**config.mk**
```make
export PLATFORM = asap7
export DESIGN_NAME = universal_shift_reg_flat
export DESIGN_NICKNAME = d
export VERILOG_FILES = /design/src/rtl/universal_shift_reg_if.sv /design/src/rtl/universal_shift_reg.sv /design/src/flat_wrapper.sv
export SDC_FILE = /design/constraint.sdc
export NUM_CORES = 1
export LEC_CHECK = 0
export BUFFER_PORTS_ARGS = -buffer_cell BUFx4_ASAP7_75t_R
export CELL_PAD_IN_SITES_DETAIL_PLACEMENT = 1
export CELL_PAD_IN_SITES_GLOBAL_PLACEMENT = 2
export CORE_MARGIN = 1
export CORE_UTILIZATION = 30
export CORNER = TC
export CTS_BUF_LIST = BUFx16f_ASAP7_75t_R
export DETAILED_ROUTE_END_ITERATION = 8
export PLACE_DENSITY = 0.75
export SETUP_SLACK_MARGIN = 50.0
export SYNTH_ARGS = -nofsm -noshare
export SYNTH_HDL_FRONTEND = slang
export SYNTH_SLANG_ARGS = --single-unit
export TNS_END_PERCENT = 5
```
**constraint.sdc**
```tcl
# times in ps, capacitances in fF
create_clock -name Clk -period 360 [get_ports Clk]
set_clock_uncertainty 15 [all_clocks]
set_input_delay 54 -clock Clk [delete_from_list [all_inputs] [get_ports Clk]]
set_output_delay 54 -clock Clk [all_outputs]
set_load 1 [all_outputs]
```
**src/rtl/universal_shift_reg_if.sv**
```systemverilog
// Bus bundle for universal_shift_reg: control, data and status signals.
// The register drives the slave side; the master side belongs to whoever
// controls the register. Clock and reset are plain module ports.
// Optional feature macro: USR_PARITY_EN adds the Parity status signal.
interface universal_shift_reg_if #(
    parameter int WIDTH = 8,
    parameter int CNT_W = 4
);
    logic             Enable;
    logic [2:0]       Mode;
    logic [WIDTH-1:0] D;
    logic             SerIn;
    logic             Start;
    logic [CNT_W-1:0] ShiftCount;
    logic [WIDTH-1:0] Q;
    logic [WIDTH-1:0] Qbar;
    logic             SerOut;
    logic             Busy;
    logic             Done;
`ifdef USR_PARITY_EN
    logic             Parity;

    modport master (
        output Enable, Mode, D, SerIn, Start, ShiftCount,
        input  Q, Qbar, SerOut, Busy, Done, Parity
    );

    modport slave (
        input  Enable, Mode, D, SerIn, Start, ShiftCount,
        output Q, Qbar, SerOut, Busy, Done, Parity
    );
`else
    modport master (
        output Enable, Mode, D, SerIn, Start, ShiftCount,
        input  Q, Qbar, SerOut, Busy, Done
    );

    modport slave (
        input  Enable, Mode, D, SerIn, Start, ShiftCount,
        output Q, Qbar, SerOut, Busy, Done
    );
`endif
endinterface

```
**src/rtl/universal_shift_reg.sv**
```systemverilog
// universal_shift_reg: WIDTH-bit clocked register with load, hold, clear,
// logical/arithmetic shifts and rotates, plus a burst engine that repeats
// a shift/rotate ShiftCount times under a Start/Busy/Done handshake.
// Q/Qbar complementary outputs keep old latch consumers working.
// Optional feature macro: USR_PARITY_EN drives Parity = ^Q.
module universal_shift_reg #(
    parameter int               WIDTH     = 8,
    parameter int               CNT_W     = 4,
    parameter logic [WIDTH-1:0] RESET_VAL = '0
) (
    input logic                  Clk,
    input logic                  Reset,
    universal_shift_reg_if.slave bus
);

    localparam logic [2:0] MODE_HOLD  = 3'b000;
    localparam logic [2:0] MODE_LOAD  = 3'b001;
    localparam logic [2:0] MODE_SHL   = 3'b010;
    localparam logic [2:0] MODE_SHR   = 3'b011;
    localparam logic [2:0] MODE_ROTL  = 3'b100;
    localparam logic [2:0] MODE_ROTR  = 3'b101;
    localparam logic [2:0] MODE_ASR   = 3'b110;
    localparam logic [2:0] MODE_CLEAR = 3'b111;

    typedef enum logic [1:0] {
        ST_IDLE = 2'd0,
        ST_RUN  = 2'd1,
        ST_DONE = 2'd2
    } state_t;

    state_t           state_q;
    logic [WIDTH-1:0] q_q;
    logic             ser_out_q;
    logic [CNT_W-1:0] cnt_q;
    logic [2:0]       bmode_q;
    logic             busy_q;
    logic             done_q;

    logic [2:0]       op_mode;
    logic [WIDTH-1:0] q_d;
    logic             ser_out_d;
    logic             burst_req;

    // A Start only launches a burst for the shift/rotate/asr modes; for
    // hold/load/clear it is ignored and the mode acts as a single step.
    assign burst_req = bus.Start && (bus.Mode >= MODE_SHL) && (bus.Mode <= MODE_ASR);

    // One step of the active operation: the captured burst mode while
    // running, otherwise the live Mode input. SerOut only moves when a
    // bit actually leaves the register.
    always_comb begin
        op_mode   = (state_q == ST_RUN) ? bmode_q : bus.Mode;
        q_d       = q_q;
        ser_out_d = ser_out_q;
        case (op_mode)
            MODE_HOLD: begin
                q_d = q_q;
            end
            MODE_LOAD: begin
                q_d = bus.D;
            end
            MODE_SHL: begin
                q_d       = {q_q[WIDTH-2:0], bus.SerIn};
                ser_out_d = q_q[WIDTH-1];
            end
            MODE_SHR: begin
                q_d       = {bus.SerIn, q_q[WIDTH-1:1]};
                ser_out_d = q_q[0];
            end
            MODE_ROTL: begin
                q_d       = {q_q[WIDTH-2:0], q_q[WIDTH-1]};
                ser_out_d = q_q[WIDTH-1];
            end
            MODE_ROTR: begin
                q_d       = {q_q[0], q_q[WIDTH-1:1]};
                ser_out_d = q_q[0];
            end
            MODE_ASR: begin
                q_d       = {q_q[WIDTH-1], q_q[WIDTH-1:1]};
                ser_out_d = q_q[0];
            end
            MODE_CLEAR: begin
                q_d = '0;
            end
            default: begin
                q_d = q_q;
            end
        endcase
    end

    // Control FSM and datapath state; Busy/Done are registered so they
    // track the state they describe without combinational decode.
    always_ff @(posedge Clk) begin
        if (Reset) begin
            state_q   <= ST_IDLE;
            q_q       <= RESET_VAL;
            ser_out_q <= 1'b0;
            cnt_q     <= '0;
            bmode_q   <= MODE_HOLD;
            busy_q    <= 1'b0;
            done_q    <= 1'b0;
        end else begin
            case (state_q)
                ST_IDLE: begin
                    if (bus.Enable) begin
                        if (burst_req) begin
                            // Acceptance edge: capture the mode, no step yet.
                            bmode_q <= bus.Mode;
                            if (bus.ShiftCount == '0) begin
                                state_q <= ST_DONE;
                                done_q  <= 1'b1;
                            end else begin
                                cnt_q   <= bus.ShiftCount;
                                state_q <= ST_RUN;
                                busy_q  <= 1'b1;
                            end
                        end else begin
                            q_q       <= q_d;
                            ser_out_q <= ser_out_d;
                        end
                    end
                end
                ST_RUN: begin
                    // Enable low stalls the burst with everything held.
                    if (bus.Enable) begin
                        q_q       <= q_d;
                        ser_out_q <= ser_out_d;
                        cnt_q     <= cnt_q - CNT_W'(1);
                        if (cnt_q == CNT_W'(1)) begin
                            state_q <= ST_DONE;
                            busy_q  <= 1'b0;
                            done_q  <= 1'b1;
                        end
                    end
                end
                ST_DONE: begin
                    // Done lasts exactly one cycle regardless of Enable.
                    state_q <= ST_IDLE;
                    done_q  <= 1'b0;
                end
                default: begin
                    state_q <= ST_IDLE;
                    busy_q  <= 1'b0;
                    done_q  <= 1'b0;
                end
            endcase
        end
    end

    assign bus.Q      = q_q;
    assign bus.Qbar   = ~q_q;
    assign bus.SerOut = ser_out_q;
    assign bus.Busy   = busy_q;
    assign bus.Done   = done_q;

`ifdef USR_PARITY_EN
    assign bus.Parity = ^q_q;
`endif

endmodule

```
**src/flat_wrapper.sv**
```systemverilog
// flat-port wrapper written by rule: the top's interface ports become plain ports
module universal_shift_reg_flat 
#(
    parameter int               WIDTH     = 8,
    parameter int               CNT_W     = 4,
    parameter logic [WIDTH-1:0] RESET_VAL = '0
)
  (Clk, Reset, bus_Enable, bus_Mode, bus_D, bus_SerIn, bus_Start, bus_ShiftCount, bus_Q, bus_Qbar, bus_SerOut, bus_Busy, bus_Done);
  universal_shift_reg_if #(.WIDTH(WIDTH), .CNT_W(CNT_W)) bus_i ();
  input logic Clk;
  input logic Reset;
  input wire logic [$bits(bus_i.Enable)-1:0] bus_Enable;
  input wire logic [$bits(bus_i.Mode)-1:0] bus_Mode;
  input wire logic [$bits(bus_i.D)-1:0] bus_D;
  input wire logic [$bits(bus_i.SerIn)-1:0] bus_SerIn;
  input wire logic [$bits(bus_i.Start)-1:0] bus_Start;
  input wire logic [$bits(bus_i.ShiftCount)-1:0] bus_ShiftCount;
  output wire logic [$bits(bus_i.Q)-1:0] bus_Q;
  output wire logic [$bits(bus_i.Qbar)-1:0] bus_Qbar;
  output wire logic [$bits(bus_i.SerOut)-1:0] bus_SerOut;
  output wire logic [$bits(bus_i.Busy)-1:0] bus_Busy;
  output wire logic [$bits(bus_i.Done)-1:0] bus_Done;
  assign bus_i.Enable = bus_Enable;
  assign bus_i.Mode = bus_Mode;
  assign bus_i.D = bus_D;
  assign bus_i.SerIn = bus_SerIn;
  assign bus_i.Start = bus_Start;
  assign bus_i.ShiftCount = bus_ShiftCount;
  assign bus_Q = bus_i.Q;
  assign bus_Qbar = bus_i.Qbar;
  assign bus_SerOut = bus_i.SerOut;
  assign bus_Busy = bus_i.Busy;
  assign bus_Done = bus_i.Done;
  universal_shift_reg #(.WIDTH(WIDTH), .CNT_W(CNT_W), .RESET_VAL(RESET_VAL)) u_core (.Clk(Clk), .Reset(Reset), .bus(bus_i));
endmodule
```
Word level (Yosys, flattened, before mapping)

Cells that the tools add are included.
Widths: inputs -> output; s select.

Logic and storage cells: 77
Bits in registers: 20
Output and inout bits: 19

$lt $le $gt $ge: 2
Muxes and demuxes: 34
Bitwise operators: 2
Equal/unequal tests: 17
Reductions and logical operators: 14
$add $sub $neg: 1

Operators by type and width:

| cell                | number |
|---|---|
| $pmux 8 s8          | 1 |
| $mux 8              | 3 |
| $mux 4              | 4 |
| $pmux 8 s2          | 1 |
| $mux 1              | 13 |
| $eq 3x3->1 const B  | 4 |
| $mux 2              | 5 |
| $ne 2x2->1 const B  | 5 |
| $reduce_and 5->1    | 2 |
| $not 8->8           | 1 |
| $pmux 4 s2          | 1 |
| $reduce_and 4->1    | 2 |
| $eq 3x2->1 const B  | 2 |
| $pmux 1 s2          | 3 |
| $reduce_and 6->1    | 1 |
| $eq 4x1->1 const B  | 1 |
| $logic_not 4->1     | 1 |
| $ne 2x1->1 const B  | 2 |
| $pmux 2 s2          | 1 |
| $sub 4x1->4 const B | 1 |
| $eq 3x1->1 const B  | 1 |
| $ge 3x2->1 const B  | 1 |
| $le 3x3->1 const B  | 1 |
| $logic_not 3->1     | 1 |
| 11 further kinds    | 12 |

Longest topological paths before layout

Gate-level depths: netlist (run 1).

Depth in word-level cells: 8
Mapped depth: 8

Least setup slack after synthesis (run 1)

OpenSTA, ideal clock, no wires.

Kind: register to register
From: reg u_core.state_q[0]
To: reg u_core.q_q[5] (netlist: u_core.bus.Q[5])
Cell stages (with the launch flop): 9
Data required time: 324.5 ps
Path slack: 77.8 ps
Library setup time: 20.5 ps
Arrival: 246.7 ps
Path buffers: 2
Path through: DFFHQNx1 INVx3 AO21x1 BUFx3 NAND2x2 BUFx3 AO21x1 AO221x1 AO32x1

Longest elaborated chain between the ends: 7

Ends and longest elaborated chain:

| element                                  | line                                                  | RTL |
|---|---|---|
| start, declared                          | universal_shift_reg.sv:31                             | `state_t state_q;` |
| start signal, assigned                   | universal_shift_reg.sv:95                             | `state_q <= ST_IDLE;` |
| start signal, assigned                   | universal_shift_reg.sv:110                            | `state_q <= ST_DONE;` |
| start signal, assigned                   | universal_shift_reg.sv:114                            | `state_q <= ST_RUN;` |
| $eq 2x1->1                               | universal_shift_reg.sv:52, universal_shift_reg.sv:103 |  |
| $mux 3                                   | universal_shift_reg.sv:52                             | `op_mode = (state_q == ST_RUN) ? bmode_q : bus.Mode;` |
| $eq 3x3->1, or another cell as far along | universal_shift_reg.sv:55                             | `case (op_mode)` |
| $pmux 8 s8                               | universal_shift_reg.sv:55                             |  |
| $mux 8                                   | universal_shift_reg.sv:106                            | `if (burst_req) begin` |
| $mux 8                                   | universal_shift_reg.sv:105                            | `if (bus.Enable) begin` |
| $pmux 8 s2                               | universal_shift_reg.sv:103                            | `case (state_q)` |
| end signal, assigned                     | universal_shift_reg.sv:118                            | `q_q <= q_d;` |
| end signal, assigned                     | universal_shift_reg.sv:126                            | `q_q <= q_d;` |
| end, declared                            | universal_shift_reg.sv:32                             | `logic [WIDTH-1:0] q_q;` |

Parallel ways exist; a longest one is shown, timed or not. The select of a mux whose other input is x is not followed.
A chain may end at the register's enable or synchronous reset.

Worst setup path after layout (run 1)

From: reg u_core.state_q[0]
To: reg u_core.ser_out_q (netlist: u_core.bus.SerOut)

Longest elaborated chain between the ends: 8

Ends and longest elaborated chain:

| element                                                      | line                                                  | RTL |
|---|---|---|
| $eq 2x1->1                                                   | universal_shift_reg.sv:52, universal_shift_reg.sv:103 |  |
| $mux 3                                                       | universal_shift_reg.sv:52                             |  |
| $eq 3x2->1 or $eq 3x3->1 (tied branches)                     | universal_shift_reg.sv:55                             |  |
| $reduce_or 3->1 (no line) or $reduce_or 2->1 (tied branches) | n/a                                                   |  |
| $pmux 1 s2                                                   | universal_shift_reg.sv:55                             |  |
| $mux 1                                                       | universal_shift_reg.sv:106                            |  |
| $mux 1                                                       | universal_shift_reg.sv:105                            |  |
| $pmux 1 s2                                                   | universal_shift_reg.sv:103                            |  |
| end signal, assigned                                         | universal_shift_reg.sv:119                            | `ser_out_q <= ser_out_d;` |
| end signal, assigned                                         | universal_shift_reg.sv:127                            | `ser_out_q <= ser_out_d;` |
| end, declared                                                | universal_shift_reg.sv:33                             | `logic ser_out_q;` |

Parallel ways exist; a longest one is shown, timed or not. The select of a mux whose other input is x is not followed.

==> flow_summary.yaml, run 1 <==
outcome:
  status: "finished clean"
drt:
  via_per_inst: 6.65
  m4_length_microns: 36
  drt_iter0_markers: 41
  ant_nets: 0
  wirelength_microns: 528
  via_count: 1802
  wl_per_cell_microns: 1.95
  dr_wl_m3_microns: 259
  wl_m2_microns: 215
  drc: 0
  firstDrtPassIters: 2
synthesis:
  synth-warning-count: 1
  synth-xor-area-share_pct: 1.55
  synth_cell_types: 29
  syn_area_sq_um: 20.6
  synth_fa_ha_area_share_pct: 0
  synth_comb_area_leader: "compound AO/OA/AOI/OAI gates"
  synth-seq-cells: 20
  synth-simple-area-share_pct: 24.2
  synth_compound_area_share_pct: 38.4
  syn-num-nets: 195
  yosysSeqAreaShare_pct: 28.2
  syn_inst: 175
  syn-mean-instance-area_sq_um: 0.118
finish:
  drive_above_1_share_pct: 37.0
  synthToLayoutAreaGrowth_pct: 29.7
  num_antenna_cells: 0
  fin_nets: 232
cts:
  cts_tree: "done"
  htree_levels: 1
  cts_root_buffer: "BUFx16f"
  clk_pin_slew_ps: 11
  cts_post_setup_buffers_inserted: 0
  cts.sinks: 20
  clk_latency_ps: 37
  cts_buffers: 3
  cts_buffer_depth: 2
timing:
  finalHoldViolations: 0
  grt_setup_unrepaired: "no"
  timing.fmax_mhz: 3380
  period_share_pct: 82.2
  finalCriticalPeriod_ps: 296
  setup_viol: 0
  slew_violations: 0
  fin_ws_ps: 64.1
  slew_headroom_pct: 74.3
  tightestPinTransition_ps: 82.3
  setup_tns_ps: 0
die:
  rows: 30
  core-area_sq_um: 66.9
  num_io_pins: 39
  die_h_microns: 10.3
  dieArea_sq_um: 106
  dieWidth_microns: 10.3
  start_util_pct: 30.8
setup_path:
  r2r_start: "u_core.state_q[0]"
  r2r_end: "u_core.bus.SerOut"
  critical_path_class: "reg -> reg"
  r2r_cells: 5
  critPathLaunchType: "register"
  rrSetupSlack_ps: 64
  cp.required_ps: 370
  arrival_ps: 306
  slowest_stage: "DFFHQNx1"
  crit_path_frequent_cell: "OA211x2"
  end_kind: "register"
  crit_chain: "OR3x1, NAND2x2, OA211x2, OA211x2, OA21x2"
  path_buf_inv: 0
  critical_path.top_delay_family: "simple AND/OR/NAND/NOR gates"
  slowest_delay_ps: 71
  cp_max_fo: 12
pwr:
  leakage_uw: 0.0249
  power.density_nw_per_um2: 8660
  ir_worst_vdd_mv: 2.47
worst_hold_path:
  hp-class: "in -> reg"
  worstHoldEndpoint: "u_core.cnt_q[2]"
  hold_path_depth: 2
  min_from: "Reset"
grt:
  track_usage_pct: 6.17
  grt_pass1_wl_microns: 856
  grt_pass1_vias: 1754
  grt.overflow.total: 0
  grt_max_degree: 14
placed_design:
  port_buffers: 38
  gp_congestion: 0.525
  dp_slack_ps: 49.6
  dpl.hpwl_microns: 424
flow_run:
  max_cap_viol_count: 0
[worst register-to-register path, stage delays in order, from the launching register on]
cell      delay [ps]
DFFHQNx1          71
OR3x1             66
NAND2x2           44
OA211x2           41
OA211x2           27
OA21x2            20
[layout make-up]
cell class,instances,area (sq um)
Multi-Input combinational cell,128,13.3
Clock buffer,3,0.962
Sequential cell,20,5.83
Fill cell,417,40.1
Inverter,19,0.875
Timing Repair Buffer,40,4.05
Clock inverter,1,0.0583
Tap cell,60,1.75
[timing repair]
item	CTS	global route
gates resized for setup	0	1
endpoints found under the setup margin	0	8
hold endpoints to repair	0	0
hold buffers	0	0
[power by group]
part           switching (uW)  total [uW]  leakage, uW  internal, uW
Clock                    28.0        86.5      0.00159          58.5
Combinational            32.2        67.6       0.0189          35.4
Sequential               3.93        77.8      0.00445          73.8
Total                    64.2         232       0.0249           168
[stage by stage]
step | cells | area (sq um) | util (%) | hold slack, ps | power [uW]
2_1_floorplan | 175 | 20.6 | - | 37.1 | 128
3_3_place_gp | 267 | 25.7 | 38.5 | 39.0 | 146
3_5_place_dp | 267 | 25.7 | 38.5 | 40.4 | 147
4_1_cts | 271 | 26.8 | 40.0 | 24.7 | 233
5_1_grt | 271 | 26.8 | 40.0 | 25.7 | 238
6_report | 271 | 26.8 | 40.0 | 24.6 | 232
[cells in the mapped netlist]
| master | count | area [sq um] |
|---|---|---|
| AO21x1 | 23 | 2.01 |
| DFFHQNx1 | 20 | 5.83 |
| INVx1 | 17 | 0.744 |
| AND3x1 | 14 | 1.22 |
| NAND2x1 | 12 | 1.05 |
| AO32x1 | 10 | 1.17 |
| AOI21x1 | 8 | 0.933 |
| OR2x2 | 8 | 0.700 |
| AND2x2 | 7 | 0.612 |
| AO221x1 | 7 | 1.02 |
| OA211x2 | 7 | 0.816 |
| NOR2x1 | 5 | 0.437 |
| OA21x2 | 5 | 0.510 |
| OAI21x1 | 5 | 0.583 |
| BUFx2 | 4 | 0.292 |
| AO22x1 | 3 | 0.394 |
| BUFx3 | 3 | 0.262 |
| OR3x1 | 3 | 0.262 |
| OR4x1 | 3 | 0.306 |
| XOR2x2 | 2 | 0.321 |
| AND2x4 | 1 | 0.146 |
| AND4x1 | 1 | 0.102 |
| AOI221x1 | 1 | 0.204 |
| AOI22x1 | 1 | 0.146 |
| BUFx6f | 1 | 0.146 |
| INVx2 | 1 | 0.0583 |
| INVx3 | 1 | 0.0729 |
| NAND2x2 | 1 | 0.146 |
| OAI22x1 | 1 | 0.146 |
[worst max-delay path by stage]
stage                      startpoint           endpoint  slack (ps)  depth (start not counted)
floorplan           u_core.state_q[0]    u_core.bus.Q[5]          78                          8
global placement    u_core.state_q[0]  u_core.bus.SerOut          56                          6
detailed placement  u_core.state_q[0]  u_core.bus.SerOut          50                          6
CTS                 u_core.state_q[0]  u_core.bus.SerOut          51                          6
global route        u_core.state_q[0]  u_core.bus.SerOut          56                          5
finish              u_core.state_q[0]  u_core.bus.SerOut          64                          5
[flip-flops by register name (all words and copies together) (netlist names)]
signal	count
u_core.state_q	2
u_core.bus.Done	1
u_core.bus.SerOut	1
u_core.bus.Busy	1
u_core.bus.Q	8
u_core.bmode_q	3
u_core.cnt_q	4
[cells in the final DEF (no fill, tap or decap), types with 2 or more instances in the layout]
| master | count |
|---|---|
| AND2x2 | 7 |
| AND3x1 | 14 |
| AO21x1 | 22 |
| AO221x1 | 7 |
| AO22x1 | 3 |
| AO32x1 | 10 |
| AOI21x1 | 8 |
| BUFx16f | 3 |
| BUFx3 | 2 |
| BUFx4 | 38 |
| DFFHQNx1 | 20 |
| INVx1 | 17 |
| INVx2 | 2 |
| NAND2x1 | 12 |
| NOR2x1 | 5 |
| OA211x2 | 7 |
| OA21x2 | 5 |
| OAI21x1 | 5 |
| OR2x2 | 8 |
| OR3x1 | 3 |
| OR4x1 | 3 |
| XOR2x2 | 2 |
[kinds of logic after synthesis]
kind of cell,count (synthesis)
buf+inv,27
flops,20
compound gates,71
simple gates,55
xor+xnor,2
[routing by layer]
metal  part of all wire (%)  vias up  global-route usage, %
M7                        0        -                      0
M6                        0        0                      0
M5                      3.0        0                   1.67
M4                      6.8       17                   1.61
M3                       49       98                   12.7
M2                       41      974                   13.8
M1                        -      713                      -
Power figures use the tool's default switching activity.
==> inputs of run 2 (changes only) <==
--- a/config.mk
+++ b/config.mk
@@ -5,6 +5,7 @@
 export SDC_FILE = /design/constraint.sdc
 export NUM_CORES = 1
 export LEC_CHECK = 0
+export ABC_AREA = 1
 export BUFFER_PORTS_ARGS = -buffer_cell BUFx4_ASAP7_75t_R
 export CELL_PAD_IN_SITES_DETAIL_PLACEMENT = 1
 export CELL_PAD_IN_SITES_GLOBAL_PLACEMENT = 2
@@ -13,7 +14,7 @@
 export CORNER = TC
 export CTS_BUF_LIST = BUFx16f_ASAP7_75t_R
 export DETAILED_ROUTE_END_ITERATION = 8
-export PLACE_DENSITY = 0.75
+export PLACE_DENSITY = 0.74
 export SETUP_SLACK_MARGIN = 50.0
 export SYNTH_ARGS = -nofsm -noshare
 export SYNTH_HDL_FRONTEND = slang
==> constraint.sdc (replaced) <==
# times in ps, capacitances in fF
create_clock -name Clk -period 277 [get_ports Clk]
set_clock_uncertainty 15 [all_clocks]
set_input_delay 41.55 -clock Clk [delete_from_list [all_inputs] [get_ports Clk]]
set_output_delay 41.55 -clock Clk [all_outputs]
set_load 1 [all_outputs]
==> flow_summary.yaml, run 2 <==
timing:
  finalHoldViolations: 0
  tightestPinTransition_ps: 88.9
  slew_violations: 0
  grt_setup_unrepaired: "yes"
  timing.fmax_mhz: 3510
  period_share_pct: 103
  finalCriticalPeriod_ps: 285
  slew_headroom_pct: 72.2
  fin_ws_ps: -8.01
  setup_viol: 8
drt:
  ant_nets: 0
  drc: 0
  wl_per_cell_microns: 1.52
  drt_iter0_markers: 11
  via_per_inst: 5.68
  wl_m2_microns: 209
  wirelength_microns: 509
  m4_length_microns: 29
  via_count: 1898
  dr_wl_m3_microns: 247
  firstDrtPassIters: 2
worst_hold_path:
  hp-class: "in -> reg"
placed_design:
  dpl.hpwl_microns: 431
  gp_congestion: 0.523
  port_buffers: 38
synthesis:
  yosysSeqAreaShare_pct: 25.1
  yosys.cell_count.top_type: "OAI21x1"
  syn_inst: 197
  synthTopCellsByCount: "OAI21x1 (34), INVx1 (32), AOI21x1 (30)"
  yosys-top-cells-area: "DFFHQNx1 (25%), OAI21x1 (17%), AOI21x1 (15%)"
  yosys.area.top_type: "DFFHQNx1"
  synth-warning-count: 1
  synth-seq-cells: 20
  synth_top_area_share_pct: 25.1
  synth_flop_cell: "DFFHQNx1"
  synth_cell_types: 25
  syn-mean-instance-area_sq_um: 0.118
  syn_area_sq_um: 23.2
  syn-num-nets: 217
  synthArstFlopShare_pct: 0
setup_path:
  end_kind: "register"
  cp.required_ps: 286
  critPathLaunchType: "register"
  critPathCapture: "u_core.bus.Q[0]"
  rrSetupSlack_ps: -8
  setup.worst_path.start: "u_core.state_q[0]"
  critical_path_class: "reg -> reg"
  cp_max_fo: 7
  arrival_ps: 294
  r2r_start: "u_core.state_q[0]"
  r2r_end: "u_core.bus.Q[0]"
  r2r_cells: 9
finish:
  layout_common_cells: "BUFx4 (38), OAI21x1 (34), INVx1 (31)"
  fill_cells: 511
  fin_nets: 291
  synthToLayoutAreaGrowth_pct: 42.3
  final-seq-area_sq_um: 5.85
  post-route-util_pct: 43.7
  largest_reg_flops: 8
  num_antenna_cells: 0
  layout_commonest_cell: "BUFx4"
  drive_above_1_share_pct: 39.3
  multiInputGateArea_sq_um: 15.0
die:
  num_io_pins: 39
  start_util_pct: 30.7
  dieArea_sq_um: 117
  dieWidth_microns: 10.8
  core-area_sq_um: 75.6
  die_h_microns: 10.8
  rows: 32
outcome:
  status: "finished, violations left"
  violations: "negative setup slack"
grt:
  grt_pass1_vias: 2011
  globalRoutem2Util_pct: 13.3
  track_usage_pct: 5.93
  m3_usage_pct: 11.9
  grt.overflow.total: 0
  grt_pass1_wl_microns: 887
  top_usage_layer: "M2"
  use_m4_pct: 1.85
  grt_max_degree: 14
pwr:
  p_int_uw: 250
  clkPwrFrac_pct: 29.6
  p_sw_uw: 127
  power_uw: 377
  leakage_uw: 0.0316
  ir_worst_vdd_mv: 4.16
  comb_power_share_pct: 41.8
  power.density_nw_per_um2: 11400
  seq_power_share_pct: 28.6
  swShare_pct: 33.8
cts:
  cts.sinks: 20
  cts_root_buffer: "BUFx16f"
  clk_pin_slew_ps: 11
  cts_buffers: 3
  clk_latency_ps: 37
  cts_tree: "done"
  hold_buffers: 0
  htree_levels: 1
  cts_buffer_depth: 2
flow_run:
  max_cap_viol_count: 0
-- run 2: logic make-up after synthesis --
kind of cell / share of synthesized area [%]
AND/OR/NAND/NOR: 21.7
AO/OA/AOI/OAI: 41.4
XOR/XNOR: 0.691
buffers and inverters: 11.1
flip-flops: 25.1
-- run 2: worst max-delay path, cell delays in order, from the launching register on --
cell and delay (ps):
DFFHQNx1 69, BUFx6f 32, OAI21x1 15, OAI21x1 25
NOR2x1 32, OAI21x1 16, BUFx6f 25, AOI21x1 16
OAI21x1 13, AOI21x1 13
-- run 2: how the worst min path moves through the flow --
| stage | startpoint | to | slack, ps | depth (start not counted) |
|---|---|---|---|---|
| final | bus_ShiftCount[1] | u_core.cnt_q[1] | 23 | 3 |
| after floorplan | bus_ShiftCount[1] | u_core.cnt_q[1] | 34 | 2 |
| after global routing | bus_ShiftCount[1] | u_core.cnt_q[1] | 25 | 3 |
| after detailed placement | u_core.bus.Busy | u_core.bus.Busy | 38 | 1 |
| after global placement | u_core.bus.Busy | u_core.bus.Busy | 40 | 1 |
| after CTS | bus_ShiftCount[1] | u_core.cnt_q[1] | 22 | 3 |
-- run 2: final cells by class --
type                    instances  share of cell area [%]
clock buffers                   3                    2.91
clock inverters                 1                   0.176
inverters                      36                    5.43
multi-input cells             135                    45.4
flip-flops and latches         20                    17.7
well taps                      64                    5.65
repair buffers                 75                    22.8
-- run 2: what timing repair did --
action | 4_1_cts | 5_1_grt
setup buffers | 2 | 0
gates resized for setup | 5 | 1
pin swaps | 17 | 3
endpoints found under the setup margin | 20 | 21
-- run 2: metal layers --
| metal | vias to the layer above | part of all wire, % |
|---|---|---|
| M5 | 0 | 4.5 |
| M2 | 1005 | 41 |
| M7 | - | 0 |
| M4 | 29 | 5.7 |
| M3 | 66 | 49 |
| M1 | 798 | - |
| M6 | 0 | 0 |
-- run 2: per-stage QoR --
| stage | hold WS, ps | TNS (ps) | area [sq um] | std cells | setup WS [ps] |
|---|---|---|---|---|---|
| 2_1_floorplan | 34.5 | -253 | 23.2 | 197 | -42.7 |
| 3_3_place_gp | 39.8 | -136 | 31.5 | 328 | -18.2 |
| 3_5_place_dp | 38.5 | -158 | 31.5 | 328 | -19.9 |
| 4_1_cts | 21.6 | -66.1 | 33.0 | 334 | -8.95 |
| 5_1_grt | 24.5 | -154 | 33.1 | 334 | -19.4 |
| 6_report | 22.8 | -52.6 | 33.1 | 334 | -8.01 |
-- run 2: power groups by stage --
stage	sequential [uW]	combinational, uW	clock [uW]
finish	108	158	112
detailed placement	110	154	0
global placement	110	153	0
floorplan	109	102	0
CTS	108	160	113
global route	109	167	116
